### config.mk
export PLATFORM = ihp-sg13g2
export DESIGN_NAME = regfile_scoreboard
export DESIGN_NICKNAME = d
export VERILOG_FILES = /design/src/rtl/regfile_pkg.sv /design/src/rtl/regfile_sb_port.sv /design/src/rtl/regfile_scoreboard.sv
export SDC_FILE = /design/constraint.sdc
export NUM_CORES = 1
export LEC_CHECK = 0
export BUFFER_PORTS_ARGS = -buffer_cell sg13g2_buf_2
export CAP_MARGIN = 20
export CORE_MARGIN = 22
export CORE_UTILIZATION = 60
export CTS_CLUSTER_DIAMETER = 60
export DETAILED_ROUTE_END_ITERATION = 10
export HOLD_SLACK_MARGIN = 0.02
export PLACE_DENSITY = 0.82
export SLEW_MARGIN = 20
export SYNTH_ARGS = -nofsm -noshare
export SYNTH_HDL_FRONTEND = slang
export SYNTH_HIERARCHICAL = 1
export SYNTH_SLANG_ARGS = --single-unit
### constraint.sdc
create_clock -name Clock -period 21.5 [get_ports Clock]
set_clock_uncertainty 0.05 [all_clocks]
set_input_delay 3.225 -clock Clock [delete_from_list [all_inputs] [get_ports Clock]]
set_output_delay 3.225 -clock Clock [all_outputs]
set_load 0.05 [all_outputs]
### src/rtl/regfile_pkg.sv
// Shared constants and helpers for the scoreboarded register file.
// Imported by the read-port slice and the top level.
package regfile_pkg;

  localparam int DEF_WIDTH    = 32;
  localparam int DEF_NUM_REGS = 16;
  localparam int R0_IDX       = 0;

  // Address width for n registers; never below one bit.
  function automatic int addr_w(input int n);
    return (n <= 2) ? 1 : $clog2(n);
  endfunction

endpackage

### src/rtl/regfile_sb_port.sv
// One combinational read port: R0 zeroing, range check, bypass, ready.
// Instantiated once per read port by regfile_scoreboard.
module regfile_sb_port
  import regfile_pkg::*;
#(
  parameter int WIDTH    = DEF_WIDTH,
  parameter int NUM_REGS = DEF_NUM_REGS,
  parameter int ADDR_W   = addr_w(NUM_REGS),
  parameter int BYPASS   = 1,
  parameter int ZERO_EN  = 0
) (
  input  logic [ADDR_W-1:0] addr,
  input  logic              ba_sel,
  input  logic              wb_valid,
  input  logic [ADDR_W-1:0] wb_addr,
  input  logic [WIDTH-1:0]  wb_data,
  input  logic [WIDTH-1:0]  reg_data,
  input  logic              reg_pend,
  output logic [WIDTH-1:0]  data,
  output logic              ready
);

  localparam logic [ADDR_W:0] LIMIT =
    (ADDR_W+1)'(NUM_REGS);

  logic zero_hit;
  logic oor;
  logic byp;

  assign zero_hit = (ZERO_EN != 0) && ba_sel &&
                    (addr == ADDR_W'(R0_IDX));
  assign oor      = {1'b0, addr} >= LIMIT;
  assign byp      = (BYPASS != 0) && wb_valid &&
                    (wb_addr == addr);

  // Priority select: zeroing, out of range, bypass, array.
  always_comb begin
    data  = '0;
    ready = 1'b1;
    if (zero_hit || oor) begin
      data  = '0;
      ready = 1'b1;
    end else if (byp) begin
      data  = wb_data;
      ready = 1'b1;
    end else begin
      data  = reg_data;
      ready = !reg_pend;
    end
  end

endmodule

### src/rtl/regfile_scoreboard.sv
// Register bank with two read ports, one write-back port and a
// per-register pending scoreboard for multi-cycle producers.
module regfile_scoreboard
  import regfile_pkg::*;
#(
  parameter int WIDTH    = DEF_WIDTH,
  parameter int NUM_REGS = DEF_NUM_REGS,
  parameter int ADDR_W   = addr_w(NUM_REGS),
  parameter int BYPASS   = 1,
  parameter int R0_ZERO  = 1
) (
  input  logic                Clock,
  input  logic                Clear,
  input  logic [ADDR_W-1:0]   rd_addr_a,
  input  logic                ba_sel_a,
  output logic [WIDTH-1:0]    rd_data_a,
  output logic                rd_ready_a,
  input  logic [ADDR_W-1:0]   rd_addr_b,
  output logic [WIDTH-1:0]    rd_data_b,
  output logic                rd_ready_b,
  input  logic                iss_valid,
  input  logic [ADDR_W-1:0]   iss_rd,
  output logic                iss_ready,
  input  logic                wb_valid,
  input  logic [ADDR_W-1:0]   wb_addr,
  input  logic [WIDTH-1:0]    wb_data,
  output logic [NUM_REGS-1:0] pending,
  output logic                wb_err
);

  localparam logic [ADDR_W:0] LIMIT =
    (ADDR_W+1)'(NUM_REGS);

  logic [WIDTH-1:0]    regs [NUM_REGS];
  logic [NUM_REGS-1:0] pend_nxt;
  logic                wb_in;
  logic                iss_in;
  logic                wb_hit_iss;
  logic                wb_bad;

  assign wb_in      = {1'b0, wb_addr} < LIMIT;
  assign iss_in     = {1'b0, iss_rd} < LIMIT;
  assign wb_hit_iss = wb_valid && (wb_addr == iss_rd);

  // A pending register accepts a new issue only if it retires now.
  assign iss_ready = iss_in &&
                     (!pending[iss_rd] || wb_hit_iss);

  // Out-of-range or unexpected write-backs flag an error.
  assign wb_bad = wb_valid && (!wb_in || !pending[wb_addr]);

  // Next scoreboard: write-back clears, then issue sets (issue wins).
  always_comb begin
    pend_nxt = pending;
    if (wb_valid && wb_in)
      pend_nxt[wb_addr] = 1'b0;
    if (iss_valid && iss_ready)
      pend_nxt[iss_rd] = 1'b1;
  end

  // Register array, scoreboard and sticky error state.
  always_ff @(posedge Clock or posedge Clear) begin
    if (Clear) begin
      for (int i = 0; i < NUM_REGS; i++)
        regs[i] <= '0;
      pending <= '0;
      wb_err  <= 1'b0;
    end else begin
      if (wb_valid && wb_in)
        regs[wb_addr] <= wb_data;
      pending <= pend_nxt;
      if (wb_bad)
        wb_err <= 1'b1;
    end
  end

  regfile_sb_port #(
    .WIDTH    (WIDTH),
    .NUM_REGS (NUM_REGS),
    .ADDR_W   (ADDR_W),
    .BYPASS   (BYPASS),
    .ZERO_EN  (R0_ZERO)
  ) u_port_a (
    .addr     (rd_addr_a),
    .ba_sel   (ba_sel_a),
    .wb_valid (wb_valid),
    .wb_addr  (wb_addr),
    .wb_data  (wb_data),
    .reg_data (regs[rd_addr_a]),
    .reg_pend (pending[rd_addr_a]),
    .data     (rd_data_a),
    .ready    (rd_ready_a)
  );

  regfile_sb_port #(
    .WIDTH    (WIDTH),
    .NUM_REGS (NUM_REGS),
    .ADDR_W   (ADDR_W),
    .BYPASS   (BYPASS),
    .ZERO_EN  (0)
  ) u_port_b (
    .addr     (rd_addr_b),
    .ba_sel   (1'b0),
    .wb_valid (wb_valid),
    .wb_addr  (wb_addr),
    .wb_data  (wb_data),
    .reg_data (regs[rd_addr_b]),
    .reg_pend (pending[rd_addr_b]),
    .data     (rd_data_b),
    .ready    (rd_ready_b)
  );

endmodule

### ihp-sg13g2_excerpts/config.mk
# Some lines of ihp-sg13g2/config.mk
# A value set with ?= is a default, which the design's own settings replace.
export DONT_USE_CELLS += \
sg13g2_lgcp_1 \
sg13g2_sighold \
sg13g2_slgcp_1 \
sg13g2_dfrbp_2
export MIN_ROUTING_LAYER    ?= Metal2
export MAX_ROUTING_LAYER    ?= Metal5
### ihp-sg13g2_excerpts/tech.lef
# Some lines of ihp-sg13g2/lef/sg13g2_tech.lef
LAYER Metal2
  TYPE ROUTING ;
  DIRECTION VERTICAL ;
  PITCH 0.48 ;
  WIDTH 0.20 ;
END Metal2
LAYER Metal3
  TYPE ROUTING ;
  DIRECTION HORIZONTAL ;
  PITCH 0.42 ;
  WIDTH 0.20 ;
END Metal3
LAYER Metal4
  TYPE ROUTING ;
  DIRECTION VERTICAL ;
  PITCH 0.48 ;
  WIDTH 0.20 ;
END Metal4
LAYER Metal5
  TYPE ROUTING ;
  DIRECTION HORIZONTAL ;
  PITCH 0.42 ;
  WIDTH 0.20 ;
END Metal5
# Some lines of ihp-sg13g2/lef/sg13g2_stdcell.lef
SITE CoreSite
  CLASS CORE ;
  SIZE 0.48 BY 3.78 ;
END CoreSite
### ihp-sg13g2_excerpts/setRC.tcl
# Some lines of ihp-sg13g2/setRC.tcl
# Resistance in kohm and capacitance in pF, per um of wire. Final timing uses extracted values instead.
set_layer_rc -layer Metal2 -resistance 2.53519E-03 -capacitance 1.69121E-04
set_layer_rc -layer Metal3 -resistance 1.54329E-03 -capacitance 1.82832E-04
set_layer_rc -layer Metal4 -resistance 6.31424E-04 -capacitance 1.66454E-04
set_layer_rc -layer Metal5 -resistance 6.84051E-04 -capacitance 8.57431E-05
set_wire_rc -signal -resistance 2.07259E-03 -capacitance 1.73072E-04
set_wire_rc -clock -resistance 2.48603E-03 -capacitance 1.44812E-04
### ihp-sg13g2_excerpts/cells.lib
/* Parts of the Liberty data used for synthesis and timing (excerpt, values as in the source). It
   holds, for a selection of cell families, the type with the most instances after synthesis of the
   first run. It also covers part of the worst setup path after layout of the first run. Some of
   that path's arcs have their delay table, with only the index points near the path's slews and
   loads. Of an arc's conditions, only those that set its delay on the path are kept. Further tables
   are examples, with their first few index points only. Other cells, attributes and tables are
   omitted. */
/* ihp-sg13g2/lib/sg13g2_stdcell_typ_1p20V_25C.lib */
library (sg13g2_stdcell_typ_1p20V_25C) {
  delay_model : table_lookup;
  capacitive_load_unit (1,pf);
  leakage_power_unit : "1pW";
  time_unit : "1ns";
  voltage_unit : "1V";
  nom_temperature : 25;
  nom_voltage : 1.2;
  operating_conditions (sg13g2_stdcell_typ_1p20V_25C) {
    process : 1;
    temperature : 25;
    voltage : 1.2;
  }
  lu_table_template (TIMING_DELAY_7x7ds1) {
    variable_1 : input_net_transition;
    variable_2 : total_output_net_capacitance;
  }
  power_lut_template (passive_POWER_7x1ds1) {
    variable_1 : input_transition_time;
  }
  cell (sg13g2_buf_1) {
    area : 7.2576;
    cell_leakage_power : 110.317;
    pin (X) {
      direction : "output";
      function : "A";
      timing () {
        related_pin : "A";
        timing_sense : positive_unate;
        timing_type : combinational;
        cell_rise (TIMING_DELAY_7x7ds1) {
          index_1 ("0.0186, 0.0966, 0.174, 0.3294, 0.6408");
          index_2 ("0.0234, 0.039, 0.0648, 0.108, 0.18");
          values ( \
            "0.115315, 0.158891, 0.230819, 0.350969, 0.551218", \
            "0.149228, 0.192875, 0.26469, 0.385024, 0.585176", \
            "0.170779, 0.214343, 0.286279, 0.406452, 0.606907", \
            "0.202704, 0.246186, 0.317797, 0.437829, 0.63809", \
            "0.249008, 0.292117, 0.363637, 0.483223, 0.683356" \
          );
        }
      }
    }
    pin (A) {
      direction : "input";
      capacitance : 0.00226339;
    }
  }
  cell (sg13g2_buf_2) {
    area : 9.072;
    pin (X) {
      direction : "output";
      function : "A";
      timing () {
        related_pin : "A";
        timing_sense : positive_unate;
        timing_type : combinational;
        cell_rise (TIMING_DELAY_7x7ds1) {
          index_1 ("0.0186, 0.0966, 0.174");
          index_2 ("0.001, 0.0468");
          values ( \
            "0.0560683, 0.126202", \
            "0.0935084, 0.164723", \
            "0.117733, 0.190429" \
          );
        }
      }
    }
    pin (A) {
      direction : "input";
      capacitance : 0.00261926;
    }
  }
  cell (sg13g2_dfrbpq_1) {
    area : 48.9888;
    cell_leakage_power : 510.516;
    pin (Q) {
      direction : "output";
      function : "IQ";
    }
    pin (CLK) {
      direction : "input";
      capacitance : 0.00276968;
      internal_power () {
        rise_power (passive_POWER_7x1ds1) {
          index_1 ("0.0186, 0.0966");
          values ( \
            "0.0110468, 0.0106605" \
          );
        }
      }
    }
    pin (D) {
      direction : "input";
      capacitance : 0.00141962;
    }
    pin (RESET_B) {
      direction : "input";
      capacitance : 0.00508666;
    }
    ff (IQ,IQN) {
      clear : "RESET_B'";
      clocked_on : "CLK";
      next_state : "D";
    }
  }
  cell (sg13g2_mux2_1) {
    area : 18.144;
    cell_leakage_power : 246.339;
    pin (X) {
      direction : "output";
      function : "(!S*A0)+(S*A1)";
    }
    pin (A0) {
      direction : "input";
      capacitance : 0.00278055;
    }
    pin (A1) {
      direction : "input";
      capacitance : 0.00288461;
    }
    pin (S) {
      direction : "input";
      capacitance : 0.00505031;
    }
  }
  cell (sg13g2_mux4_1) {
    area : 38.1024;
    pin (X) {
      direction : "output";
      function : "(A0*(!S0*!S1))+(A1*(S0*!S1))+(A2*(!S0*S1))+(A3*(S0*S1))";
      timing () {
        related_pin : "S0";
        timing_sense : negative_unate;
        timing_type : combinational;
        when : "(A2 * !A3 * S1)";
        cell_fall (TIMING_DELAY_7x7ds1) {
          index_1 ("0.3294, 0.6408, 1.263");
          index_2 ("0.001, 0.0234");
          values ( \
            "0.296848, 0.377372", \
            "0.352369, 0.433161", \
            "0.432988, 0.514317" \
          );
        }
      }
    }
    pin (A0) {
      direction : "input";
      capacitance : 0.0027824;
    }
    pin (A1) {
      direction : "input";
      capacitance : 0.00275974;
    }
    pin (A2) {
      direction : "input";
      capacitance : 0.00278105;
    }
    pin (A3) {
      direction : "input";
      capacitance : 0.00284281;
    }
    pin (S0) {
      direction : "input";
      capacitance : 0.00824878;
    }
    pin (S1) {
      direction : "input";
      capacitance : 0.00501805;
    }
  }
  cell (sg13g2_nand2_1) {
    area : 7.2576;
    pin (Y) {
      direction : "output";
      function : "!(A*B)";
      timing () {
        related_pin : "A";
        timing_sense : negative_unate;
        timing_type : combinational;
        cell_rise (TIMING_DELAY_7x7ds1) {
          index_1 ("0.0186, 0.0966");
          index_2 ("0.001, 0.0234");
          values ( \
            "0.022718, 0.0868603", \
            "0.0437056, 0.129513" \
          );
        }
      }
    }
    pin (A) {
      direction : "input";
      capacitance : 0.00288593;
    }
    pin (B) {
      direction : "input";
      capacitance : 0.00297812;
    }
  }
  cell (sg13g2_o21ai_1) {
    area : 9.072;
    cell_leakage_power : 126.64;
    pin (Y) {
      direction : "output";
      function : "!((A1+A2)*B1)";
      timing () {
        related_pin : "A2";
        timing_sense : negative_unate;
        timing_type : combinational;
        cell_fall (TIMING_DELAY_7x7ds1) {
          index_1 ("0.0186, 0.0966, 0.174");
          index_2 ("0.001, 0.0234");
          values ( \
            "0.0393224, 0.133673", \
            "0.0625656, 0.168741", \
            "0.0752713, 0.197652" \
          );
        }
      }
    }
    pin (A1) {
      direction : "input";
      capacitance : 0.00337155;
    }
    pin (A2) {
      direction : "input";
      capacitance : 0.0033406;
    }
    pin (B1) {
      direction : "input";
      capacitance : 0.00320963;
    }
  }
}
* After elaboration in Yosys (flattened, before gate mapping)
Cells that the tools add are included.
** Storage, ports and cells
- Bits of input ports :: 53
- Register bits :: 529
- Output and inout bits :: 84
- Logic and storage cells :: 81
** Cells by class
- Muxes and demuxes :: 29
- Equality and inequality tests :: 3
- $lt $le $gt $ge :: 10
- Bitwise operators :: 6
- Reduce and logical (&&, ||, !) cells :: 15
** Operators by type and width (number)
- 512-bit bitwise mux :: 1
- 32-bit binary-select mux with 4-bit select :: 2
- 32-bit two-way mux :: 8
- 32-bit demux with 4-bit select :: 1
- 16-bit two-way mux :: 2
- 4-bit by 5-bit < comparator with 1-bit output, second input constant :: 4
- 16-bit bitwise AND :: 1
- 1-bit binary-select mux with 4-bit select :: 4
- 16-bit inverter :: 1
- 16-bit OR :: 1
- 5-bit >= comparator, second input constant :: 3
- 4-bit inverter with 5-bit output :: 3
- 4-bit equality test :: 3
- 1-bit logical AND :: 9
- 1-bit two-way mux :: 9
- 1-bit demux with 4-bit select :: 2
- 4-bit by 1-bit >= comparator with 1-bit output, second input constant :: 2
- 5-bit by 1-bit < comparator with 1-bit output, second input constant :: 1
- 1-bit zero test :: 4
- 4-bit zero test :: 1
- 1-bit logical OR :: 1

* Logic depth before layout (Yosys ltp)
Gate-level depths: netlist of the first run.
- Depth after elaboration :: 9
- Mapped depth :: 7

* Hierarchy
Netlist of the first run, hierarchy kept.
** By module, submodules not included
- regfile_scoreboard :: cells an instance 1732, instances 1, area an instance 52169.4 um^2
- regfile_sb_port at u_port_a :: cells an instance 124, instances 1, area an instance 1137.6 um^2
- regfile_sb_port at u_port_b :: cells an instance 46, instances 1, area an instance 778.4 um^2

* Least setup slack after synthesis of the first run
OpenSTA, ideal clock, no wires.
- Kind :: input to output
- Start :: in rd_addr_a[0]
- End :: out rd_data_a[12]
- Stages on the path :: 6
- Path slack :: 13895 ps
- Arrival :: 4330 ps
- Data required time :: 18225 ps
- Cell sequence :: buf_4 -> buf_2 -> mux4_1 -> mux4_1 -> nand2_1 -> o21ai_1
** Between the ends
- Word-level cells in the longest chain between the ends :: 6
** RTL lines
- from (decl) :: line regfile_scoreboard.sv:14 : input logic [ADDR_W-1:0] rd_addr_a,
- 4-bit inverter with 5-bit output (implied by the code) :: line regfile_scoreboard.sv:89 : .reg_data (regs[rd_addr_a]),
- 32-bit binary-select mux with 4-bit select :: line regfile_scoreboard.sv:89
- 32-bit two-way mux (implied by the code) (2 in series) :: line regfile_scoreboard.sv:89
- 32-bit two-way mux :: line regfile_sb_port.sv:43 : end else if (byp) begin
- 32-bit two-way mux (*) :: line regfile_sb_port.sv:40 : if (zero_hit || oor) begin
- to (decl) :: line regfile_scoreboard.sv:16 : output logic [WIDTH-1:0] rd_data_a,
Every way passes the cells marked *; elsewhere a longest branch is shown, timed or not. The select of a mux whose other input is x is not followed.

* Worst setup path in the final report of the first run
- Start :: in rd_addr_a[0]
- End :: out rd_data_a[14]
The elaborated chain is that of the path after synthesis.

* Use of the excerpt's cells after synthesis of the first run
** Cells by type
- mux2_1 :: number 547, area of all instances 9924.8 um^2
- dfrbpq_1 :: number 529, area of all instances 25915.1 um^2
- mux4_1 :: number 336, area of all instances 12802.4 um^2
- buf_1 :: number 107, area of all instances 776.6 um^2
- buf_2 :: number 73, area of all instances 662.3 um^2
- o21ai_1 :: number 51, area of all instances 462.7 um^2
- nand2_1 :: number 39, area of all instances 283.0 um^2
- types not in the excerpt (25) :: number 220, area of all instances 3258.7 um^2
- all cells :: number 1902, area of all instances 54085.4 um^2

* Worst setup path after layout of the first run, arc by arc
Loads are pin plus wire capacitance. Wire resistance can move a delay away from a plain table lookup.
** Start of the path
- Kind :: input to output
- Arrival at the input port :: 3.2250 ns
** Arcs
- buf_2 :: timing arc A->X, transitions rise->rise, input wire delay 0.0001 ns, input transition 0.0002 ns, fanout 2, output load 0.0126 pF, cell delay 0.0649 ns
- buf_1 :: timing arc A->X, transitions rise->rise, input wire delay 0.0001 ns, input transition 0.0355 ns, fanout 8, output load 0.0560 pF, cell delay 0.2123 ns
- buf_1 :: timing arc A->X, transitions rise->rise, input wire delay 0.0005 ns, input transition 0.2324 ns, fanout 7, output load 0.0671 pF, cell delay 0.3022 ns
- buf_1 :: timing arc A->X, transitions rise->rise, input wire delay 0.0034 ns, input transition 0.2774 ns, fanout 8, output load 0.0853 pF, cell delay 0.3631 ns
- buf_1 :: timing arc A->X, transitions rise->rise, input wire delay 0.0016 ns, input transition 0.3503 ns, fanout 8, output load 0.0809 pF, cell delay 0.3647 ns
- buf_1 :: timing arc A->X, transitions rise->rise, input wire delay 0.0017 ns, input transition 0.3328 ns, fanout 5, output load 0.0481 pF, cell delay 0.2710 ns
- buf_1 :: timing arc A->X, transitions rise->rise, input wire delay 0.0014 ns, input transition 0.2015 ns, fanout 7, output load 0.0629 pF, cell delay 0.2852 ns
- buf_1 :: timing arc A->X, transitions rise->rise, input wire delay 0.0022 ns, input transition 0.2602 ns, fanout 8, output load 0.0809 pF, cell delay 0.3480 ns
- mux4_1 :: timing arc S0->X, transitions rise->fall, input wire delay 0.0006 ns, input transition 0.3324 ns, fanout 1, output load 0.0080 pF, cell delay 0.3227 ns
- mux4_1 :: timing arc A1->X, transitions fall->fall, input wire delay 0.0001 ns, input transition 0.0574 ns, fanout 1, output load 0.0071 pF, cell delay 0.1985 ns
- nand2_1 :: timing arc A->Y, transitions fall->rise, input wire delay 0.0001 ns, input transition 0.0563 ns, fanout 1, output load 0.0048 pF, cell delay 0.0455 ns
- o21ai_1 :: timing arc A2->Y, transitions rise->fall, input wire delay 0.0000 ns, input transition 0.0508 ns, fanout 1, output load 0.0047 pF, cell delay 0.0654 ns
- buf_2 :: timing arc A->X, transitions fall->fall, input wire delay 0.0000 ns, input transition 0.0605 ns, fanout 1, output load 0.0534 pF, cell delay 0.1497 ns
** At the end point
- Arrival :: 6.2307 ns
- Data required time :: 18.2250 ns
- Path slack :: 11.9943 ns

==> flow_summary_export.csv, run 1 <==
group,metric,value,unit
timing,finalCritPeriodShare,44.21,%
critical_path,worstSetupPathType,"in -> out",
critical_path,critPathMostFrequentCell,"buf_1",
global_routing,grt_pass1_vias,19640,
critical_path,required,18.23,ns
timing,worst_slack,11.99,ns
global_routing,metal3_usage,19.22,%
finish,fin_area,59410,um2
die,num_io_pins,137,
global_routing,metal2_usage,29.54,%
outcome,violations,"fanout limit",
die,fp.dieW,344.2,um
worst_hold_path,min_path_type,"reg -> reg",
timing,fmax,0.1052,GHz
logic_synthesis,synthesis.area,54080,um2
finish,n_antenna_cell,0,
logic_synthesis,synth_area_per_cell,28.45,um2
global_routing,grt_pass1_wl,163200,um
clocking,cts-root-buf,"buf_16",
critical_path,cp_max_fo,8,
placement,detailedPlace.worstSlack,12.06,ns
clocking,clock_latency,0.33,ns
clocking,cts-resized-gates,0,
outcome,status,"finished, violations left",
die,die-area,118500,um2
critical_path,path_cells,"buf_2 > buf_1 > buf_1 > buf_1 > buf_1 > buf_1 > buf_1 > buf_1 > mux4_1 > mux4_1 > nand2_1 > o21ai_1 > buf_2",
critical_path,endpoint_kind,"output pin",
finish,drive_gt1_share,11.77,%
critical_path,cp.arrival,6.23,ns
route,via_per_inst,8.252,
finish,nets,2277,
power_and_ir_drop,leakagePower,2.412,uW
clocking,cts_max_level,4,
global_routing,grt.total_usage,12.00,%
clocking,clock_path_buffers,3,
timing,slew_headroom,67.74,%
power_and_ir_drop,total_power,3333,uW
timing,setup-violations-final,0,
placement,gp_congestion,0.5110,
logic_synthesis,yosysWarnings,5,
route,drc,0,
route,drtAntennaViolNets,0,
logic_synthesis,synth_cells,1901,
route,routedWlPerCell,49.13,um
global_routing,grt_use_metal4,0.3431,%
timing,slew_violations,0,
die,num_tap_cells,0,
die,core,89590,um2
flow_run,drv_cap,0,
timing,tightest_slew,0.8090,ns
timing,fin_crit,9.506,ns
critical_path,max_stage_delay,0.36,ns
route,vias,18580,
placement,portBuffers,136,
timing,rsz0062_at_grt,"false",
timing,final_hold_viol_count,0,
route,drt-pass1-iter-count,5,
clocking,cts_tree,"done",
finish,synthToLayoutAreaGrowth,9.857,%
die,die_y,344.2,um
global_routing,grt_start_max_net_pins,17,
clocking,cts_sinks,529,
timing,drv_fanout,1,
clocking,cts_buffers,90,
critical_path,startpoint_type,"input port",
die,rows,79,
power_and_ir_drop,p_per_area,56.10,nW/um2
power_and_ir_drop,peakVddDrop,811.5,uV
global_routing,busiest_layer,"Metal2",
clocking,postCtsSetupBuffers,0,
die,initial_core_util,60.36,%
placement,postPlaceCellArea,54710,um2
route,drt_wl_total,110600,um
clocking,clk_pin_slew,0.02,ns
placement,place_hpwl,80280,um
logic_synthesis,syn-num-nets,1954,
global_routing,antenna_found_initial,0,
timing,tns,0,ns
route,drt_first_iter_violations,1172,
critical_path,cpMaxStageDelayCell,"buf_1",
global_routing,grt.overflow.total,0,
clocking,cts_hold_buf,0,
[layout by cell type (no fill, tap or decap), drive strengths merged, types with 5 or more instances in the layout]
| cell type | instances |
|---|---|
| dfrbpq | 529 |
| nand2b | 15 |
| nand4 | 35 |
| a21o | 8 |
| o21ai | 51 |
| nand3 | 8 |
| inv | 23 |
| nand2 | 39 |
| nor2 | 14 |
| buf | 596 |
| mux4 | 336 |
| xnor2 | 5 |
| nor2b | 15 |
| nor3 | 8 |
| mux2 | 552 |
[through the flow]
| step | hold WS, ns | std cells | util, % |
|---|---|---|---|
| finish | 0.2425 | 2252 | 66.31 |
| global route | 0.2605 | 2252 | 66.31 |
| CTS | 0.2411 | 2252 | 66.31 |
| detailed placement | 0.2340 | 2132 | 61.07 |
| global placement | 0.2271 | 2132 | 61.07 |
| floorplan | 0.2583 | 1901 | - |
[layout make-up]
| class | count | area, um2 |
|---|---|---|
| fill | 3611 | 30180 |
| sequential | 529 | 25920 |
| multi-input combinational | 1104 | 24940 |
| clock buffer | 104 | 4587 |
| timing repair buffer | 492 | 3818 |
| clock inverter | 16 | 114.3 |
| inverter | 7 | 38.10 |
[metal layers]
metal   part of all wire [%]  routed length, um
Metal5                0.0090                 10
Metal2                    52              57860
Metal4                   3.1               3454
Metal3                    45              49320
[final timing paths]
kind,from,end,slack [ns],cells after the start
setup / recovery,rd_addr_a[0],rd_data_a[14],11.99,13
hold / removal,wb_err,wb_err,0.24,2
setup reg to reg,pending[2],pending[5],20.38,4
hold reg to reg,wb_err,wb_err,0.24,2
max in group asynchronous,Clear,regs[55],16.26,10
min in group asynchronous,Clear,regs[454],3.21,2
[worst max-delay path: cells and delay by family]
kind | cells | cell delay, ns
buf+inv | 9 | 2.35
compound gates | 1 | 0.07
simple gates | 1 | 0.05
mux | 2 | 0.52
[where the power goes]
group / total [uW] / internal (uW) / switching [uW]
Clock: 1010 / 685 / 323
Combinational: 568 / 313 / 255
Sequential: 1750 / 1630 / 129
Total: 3330 / 2620 / 706
[sequential cells by signal, indices dropped and copies added, names as in the netlist]
name / count
wb_err: 1
regs: 512
pending: 16
(Power assumes the default switching activity.)
==> run 2: changes to the inputs <==
==> constraint.sdc (replaced) <==
create_clock -name Clock -period 9.2 [get_ports Clock]
set_clock_uncertainty 0.05 [all_clocks]
set_input_delay 1.38 -clock Clock [delete_from_list [all_inputs] [get_ports Clock]]
set_output_delay 1.38 -clock Clock [all_outputs]
set_load 0.05 [all_outputs]
==> run 2 against run 1 <==
Net effect:
- the flow still finishes with violations (fanout limit)
- register-to-register slack worse by 12 ns
- combinational power up 130%
- worst hold slack worse by 0.0037 ns
- clock power up 130%
- wire length up 2.4%
- first-iteration DRC count down 2.0%
- critical path depth down 1
- sequential power up 130%
==> flow_summary_export.csv, run 2 (same netlist as run 1, synthesis figures left out) <==
group,metric,value,unit
clocking,postCtsSetupBuffers,0,
critical_path,startpoint_type,"input port",
power_and_ir_drop,leakagePower,2.426,uW
global_routing,grt_start_max_net_pins,17,
die,fp.dieW,344.2,um
outcome,status,"finished, violations left",
finish,largest_register,"regs",
power_and_ir_drop,p_sw,1643,uW
finish,top_regs,"regs: 512 flops, pending: 16 flops, wb_err: 1 flops",
route,drtAntennaViolNets,0,
finish,drive_gt1_share,11.52,%
timing,drv_fanout,1,
route,drt_first_iter_violations,1148,
timing,rsz0062_at_grt,"false",
critical_path,cp.arrival,4.22,ns
power_and_ir_drop,seq_power_share,53.0,%
clocking,clock_path_buffers,3,
clocking,cts_buffers,87,
global_routing,grt.overflow.total,0,
route,drc,0,
clocking,cts_hold_buf,0,
critical_path,worstSetupPathType,"in -> out",
clocking,cts_max_level,4,
finish,mostFrequentLayoutCell,"mux2_1",
die,num_io_pins,137,
critical_path,required,7.77,ns
flow_run,drv_cap,0,
placement,portBuffers,136,
power_and_ir_drop,switching_share,21.21,%
timing,tightest_slew,0.8749,ns
timing,fin_crit,5.653,ns
route,drt_wl_total,113300,um
placement,gp_congestion,0.5112,
clocking,clock_latency,0.33,ns
route,via_per_inst,8.407,
route,routedWlPerCell,50.60,um
die,rows,79,
timing,tns,0,ns
timing,final_hold_viol_count,0,
die,die_y,344.2,um
power_and_ir_drop,p_int,6103,uW
critical_path,endpoint_kind,"output pin",
finish,n_antenna_cell,0,
global_routing,grt.total_usage,12.28,%
global_routing,grt_pass1_vias,19710,
timing,slew_violations,0,
finish,final_cell_mix,"mux2_1 (547), dfrbpq_1 (529), buf_1 (356)",
global_routing,grt_pass1_wl,166200,um
global_routing,antenna_found_initial,0,
route,wl_metal2,59950,um
finish,nFillCells,3561,
timing,slew_headroom,65.11,%
timing,setup-violations-final,0,
finish,layout.cells.non_filler,2240,
power_and_ir_drop,p_comb_share,17.1,%
die,core,89590,um2
clocking,cts_tree,"done",
timing,finalCritPeriodShare,61.45,%
power_and_ir_drop,peakVddDrop,3494,uV
placement,placed_cells,2132,
power_and_ir_drop,p_per_area,130.7,nW/um2
route,vias,18830,
clocking,cts-root-buf,"buf_16",
finish,multiInputGateArea,24940,um2
finish,synthToLayoutAreaGrowth,9.626,%
die,initial_core_util,60.36,%
die,die-area,118500,um2
route,drt-pass1-iter-count,4,
timing,fmax,0.1769,GHz
power_and_ir_drop,power_frac_clock,29.9,%
clocking,cts_sinks,529,
outcome,violations,"fanout limit",
route,dr_wl_metal3,50010,um
finish,final_util,66.18,%
clocking,clk_pin_slew,0.03,ns
die,num_tap_cells,0,
finish,regArea,25920,um2
critical_path,cp_max_fo,8,
worst_hold_path,min_path_type,"reg -> reg",
clocking,cts-resized-gates,0,
route,routed-wl-metal4,3383,um
placement,place_hpwl,81890,um
finish,nets,2274,
finish,largest_reg_flops,512,
## run 2: changes by cell type in the layout (fill, tap and decap cells not counted)
cell / previous run / this run
buf_16: 98 / 99
buf_8: 6 / 1
inv_1: 14 / 9
inv_2: 6 / 4
inv_4: 3 / 2
## run 2: layer usage
metal | global-route usage (%) | part of all wire (%) | up-vias
Metal1 | - | - | 8758
Metal5 | 0 | 0 | -
Metal3 | 19.19 | 44 | 483
Metal2 | 30.68 | 53 | 9590
Metal4 | 0.4695 | 3.0 | 0
## run 2: cell type report
type                            count  area share [%]
Clock buffer                      100           7.615
Clock inverter                      8          0.1010
Inverter                            7         0.06733
Multi-Input combinational cell   1104           42.06
Sequential cell                   529           43.71
Timing Repair Buffer              492           6.439
## run 2: critical path, stage by stage
cell    delay (ns)
buf_2         0.06
buf_1         0.22
buf_1         0.28
buf_1         0.26
buf_1         0.24
buf_1         0.32
buf_1         0.33
buf_1         0.34
mux4_1        0.31
mux4_1        0.20
mux2_1        0.13
buf_2         0.14
## run 2: final timing paths
kind / startpoint / end / slack [ns] / cells after the start
min reg2reg: wb_err / wb_err / 0.24 / 2
min in group asynchronous: Clear / regs[329] / 1.33 / 2
max in group asynchronous: Clear / regs[214] / 6.49 / 7
max: rd_addr_b[0] / rd_data_b[14] / 3.55 / 12
min: wb_err / wb_err / 0.24 / 2
max reg2reg: pending[1] / pending[3] / 8.06 / 4
## run 2: power groups by stage
stage	sequential [uW]	combinational [uW]	clock, uW
after floorplan	4070	1040	0
after global placement	4080	1290	0
after detailed placement	4110	1310	0
after CTS	4100	1330	2310
after global routing	4150	1400	2390
final	4110	1330	2320
## run 2: through the flow
step / area (um2) / hold slack (ns) / total power (uW) / worst slack (ns)
6_report: 59280 / 0.2388 / 7749 / 3.547
5_1_grt: 59280 / 0.2683 / 7937 / 3.420
4_1_cts: 59280 / 0.2385 / 7732 / 3.554
3_5_place_dp: 54710 / 0.2306 / 5424 / 3.575
3_3_place_gp: 54710 / 0.2289 / 5370 / 3.638
2_1_floorplan: 54080 / 0.2583 / 5111 / 3.096
==> run 3: changes to the inputs <==
--- a/config.mk
+++ b/config.mk
@@ -5,14 +5,15 @@
 export SDC_FILE = /design/constraint.sdc
 export NUM_CORES = 1
 export LEC_CHECK = 0
+export ABC_AREA = 1
 export BUFFER_PORTS_ARGS = -buffer_cell sg13g2_buf_2
 export CAP_MARGIN = 20
 export CORE_MARGIN = 22
-export CORE_UTILIZATION = 60
+export CORE_UTILIZATION = 56
 export CTS_CLUSTER_DIAMETER = 60
 export DETAILED_ROUTE_END_ITERATION = 10
 export HOLD_SLACK_MARGIN = 0.02
-export PLACE_DENSITY = 0.82
+export PLACE_DENSITY = 0.79
 export SLEW_MARGIN = 20
 export SYNTH_ARGS = -nofsm -noshare
 export SYNTH_HDL_FRONTEND = slang
==> constraint.sdc (replaced) <==
create_clock -name Clock -period 5.15 [get_ports Clock]
set_clock_uncertainty 0.05 [all_clocks]
set_input_delay 0.7725 -clock Clock [delete_from_list [all_inputs] [get_ports Clock]]
set_output_delay 0.7725 -clock Clock [all_outputs]
set_load 0.05 [all_outputs]
==> run 3 against run 2 <==
Net effect:
- the flow still finishes with violations (fanout limit)
- count of clock-buffer cells in the layout grew 27
- die area grew 17%
- final cell count up 120%
- critical path depth up 5
- via count is 76% higher
==> flow_summary_export.csv, run 3 <==
group,metric,value,unit
outcome,status,"finished, violations left",
outcome,violations,"fanout limit",
route,drt_first_iter_violations,2359,
clocking,cts_tree,"done",
finish,regArea,25920,um2
critical_path,cp.arrival,3.01,ns
die,core,106600,um2
placement,detailedPlace.worstSlack,1.417,ns
die,num_tap_cells,0,
power_and_ir_drop,switching_share,22.93,%
clocking,cts_sinks,529,
die,num_io_pins,137,
route,routedWlPerCell,30.07,um
die,initial_core_util,56.60,%
clocking,postCtsSetupBuffers,0,
route,via_per_inst,6.739,
die,rows,86,
clocking,cts_hold_buf,0,
route,wl_metal2,67770,um
finish,largest_register,"regs",
power_and_ir_drop,p_comb_share,14.4,%
timing,fmax,0.2611,GHz
route,drt-pass1-iter-count,5,
finish,nFillCells,5587,
power_and_ir_drop,power_frac_clock,35.5,%
logic_synthesis,yosysWarnings,5,
global_routing,grt.overflow.total,0,
timing,holdWs,0.2364,ns
logic_synthesis,synth_cells,4476,
finish,nets,4921,
critical_path,worstSetupPathType,"in -> out",
logic_synthesis,synthesis.area,60320,um2
route,drtAntennaViolNets,0,
finish,mostFrequentLayoutCell,"nand2_1",
clocking,clock_path_buffers,3,
power_and_ir_drop,p_sw,3247,uW
finish,fin_area,66300,um2
finish,synthToLayoutAreaGrowth,9.911,%
timing,finalCritPeriodShare,74.36,%
global_routing,antenna_found_initial,0,
timing,rsz0062_at_grt,"false",
finish,largest_reg_flops,512,
placement,place_hpwl,111300,um
placement,portBuffers,136,
finish,drive_gt1_share,7.115,%
critical_path,startpoint_type,"input port",
clocking,cts_buffers,98,
flow_run,drv_cap,0,
route,routed-wl-metal4,12510,um
critical_path,required,4.33,ns
route,drt_wl_total,148100,um
timing,slew_headroom,51.42,%
timing,setup-violations-final,0,
global_routing,grt_pass1_vias,31430,
die,die-area,138500,um2
placement,gp_congestion,0.5311,
die,die_y,372.2,um
power_and_ir_drop,p_int,10910,uW
logic_synthesis,synth_area_per_cell,13.48,um2
timing,worst_slack,1.321,ns
worst_hold_path,min_path_type,"reg -> reg",
power_and_ir_drop,p_per_area,213.6,nW/um2
finish,final_util,62.21,%
timing,final_hold_viol_count,0,
timing,fin_crit,3.829,ns
clocking,cts_max_level,4,
logic_synthesis,syn-num-nets,4529,
clocking,clock_latency,0.34,ns
finish,final_cell_mix,"nand2_1 (993), o21ai_1 (870), buf_1 (605)",
timing,drv_fanout,2,
timing,slew_violations,0,
global_routing,grt_pass1_wl,223900,um
finish,multiInputGateArea,27110,um2
route,vias,33190,
power_and_ir_drop,seq_power_share,50.0,%
global_routing,grt_start_max_net_pins,17,
die,fp.dieW,372.2,um
route,dr_wl_metal3,67280,um
power_and_ir_drop,peakVddDrop,7125,uV
critical_path,cp_max_fo,8,
clocking,cts-root-buf,"buf_16",
timing,tightest_slew,1.218,ns
critical_path,endpoint_kind,"output pin",
finish,top_regs,"regs: 512 flops, pending: 16 flops, wb_err: 1 flops",
global_routing,grt.total_usage,13.66,%
clocking,cts-resized-gates,0,
placement,postPlaceCellArea,60440,um2
timing,tns,0,ns
route,drc,0,
power_and_ir_drop,leakagePower,2.929,uW
clocking,clk_pin_slew,0.02,ns
==> run 3: final cells by class <==
class | count | area share [%]
Antenna cell | 6 | 0.04926
Clock buffer | 127 | 8.525
Clock inverter | 24 | 0.2545
Inverter | 316 | 2.652
Multi-Input combinational cell | 3178 | 40.89
Sequential cell | 529 | 39.09
Timing Repair Buffer | 745 | 8.539
==> run 3: power by group through the flow <==
stage	Combinational [uW]	Clock, uW	Sequential [uW]
floorplan	1500	0	7050
global placement	1930	0	7090
detailed placement	1990	0	7100
CTS	2010	5020	7070
global route	2250	5170	7140
finish	2040	5030	7080
==> run 3: final timing paths <==
| path | startpoint | to | slack (ns) | depth (start not counted) |
|---|---|---|---|---|
| max | rd_addr_a[2] | rd_data_a[20] | 1.32 | 17 |
| min | regs[150] | regs[150] | 0.24 | 2 |
| max reg2reg | pending[11] | pending[11] | 3.78 | 11 |
| min reg2reg | regs[150] | regs[150] | 0.24 | 2 |
| max in group asynchronous | Clear | regs[508] | 2.98 | 8 |
| min in group asynchronous | Clear | regs[211] | 0.64 | 2 |
==> run 3: critical path, stage by stage <==
cell	delay [ns]
buf_2	0.16
buf_1	0.20
buf_1	0.18
buf_1	0.20
buf_1	0.20
buf_1	0.19
buf_1	0.19
buf_1	0.18
nand2_1	0.08
o21ai_1	0.05
a21oi_1	0.07
nand2_1	0.04
nand3_1	0.07
nand2_1	0.07
nand2b_1	0.08
nor2b_1	0.10
buf_2	0.15
==> run 3: per-layer routing <==
layer | vias up | global-route usage (%) | share of wire (%)
Metal3 | 1663 | 22.12 | 45
Metal1 | 16010 | - | -
Metal2 | 15480 | 32.12 | 46
Metal4 | 36 | 1.371 | 8.4
Metal5 | - | 0.1232 | 0.36
==> run 3: through the flow <==
step / power (uW) / cells
floorplan: 8544 / 4476
global placement: 9013 / 4768
detailed placement: 9087 / 4768
CTS: 14100 / 4919
global route: 14570 / 4919
finish: 14160 / 4925
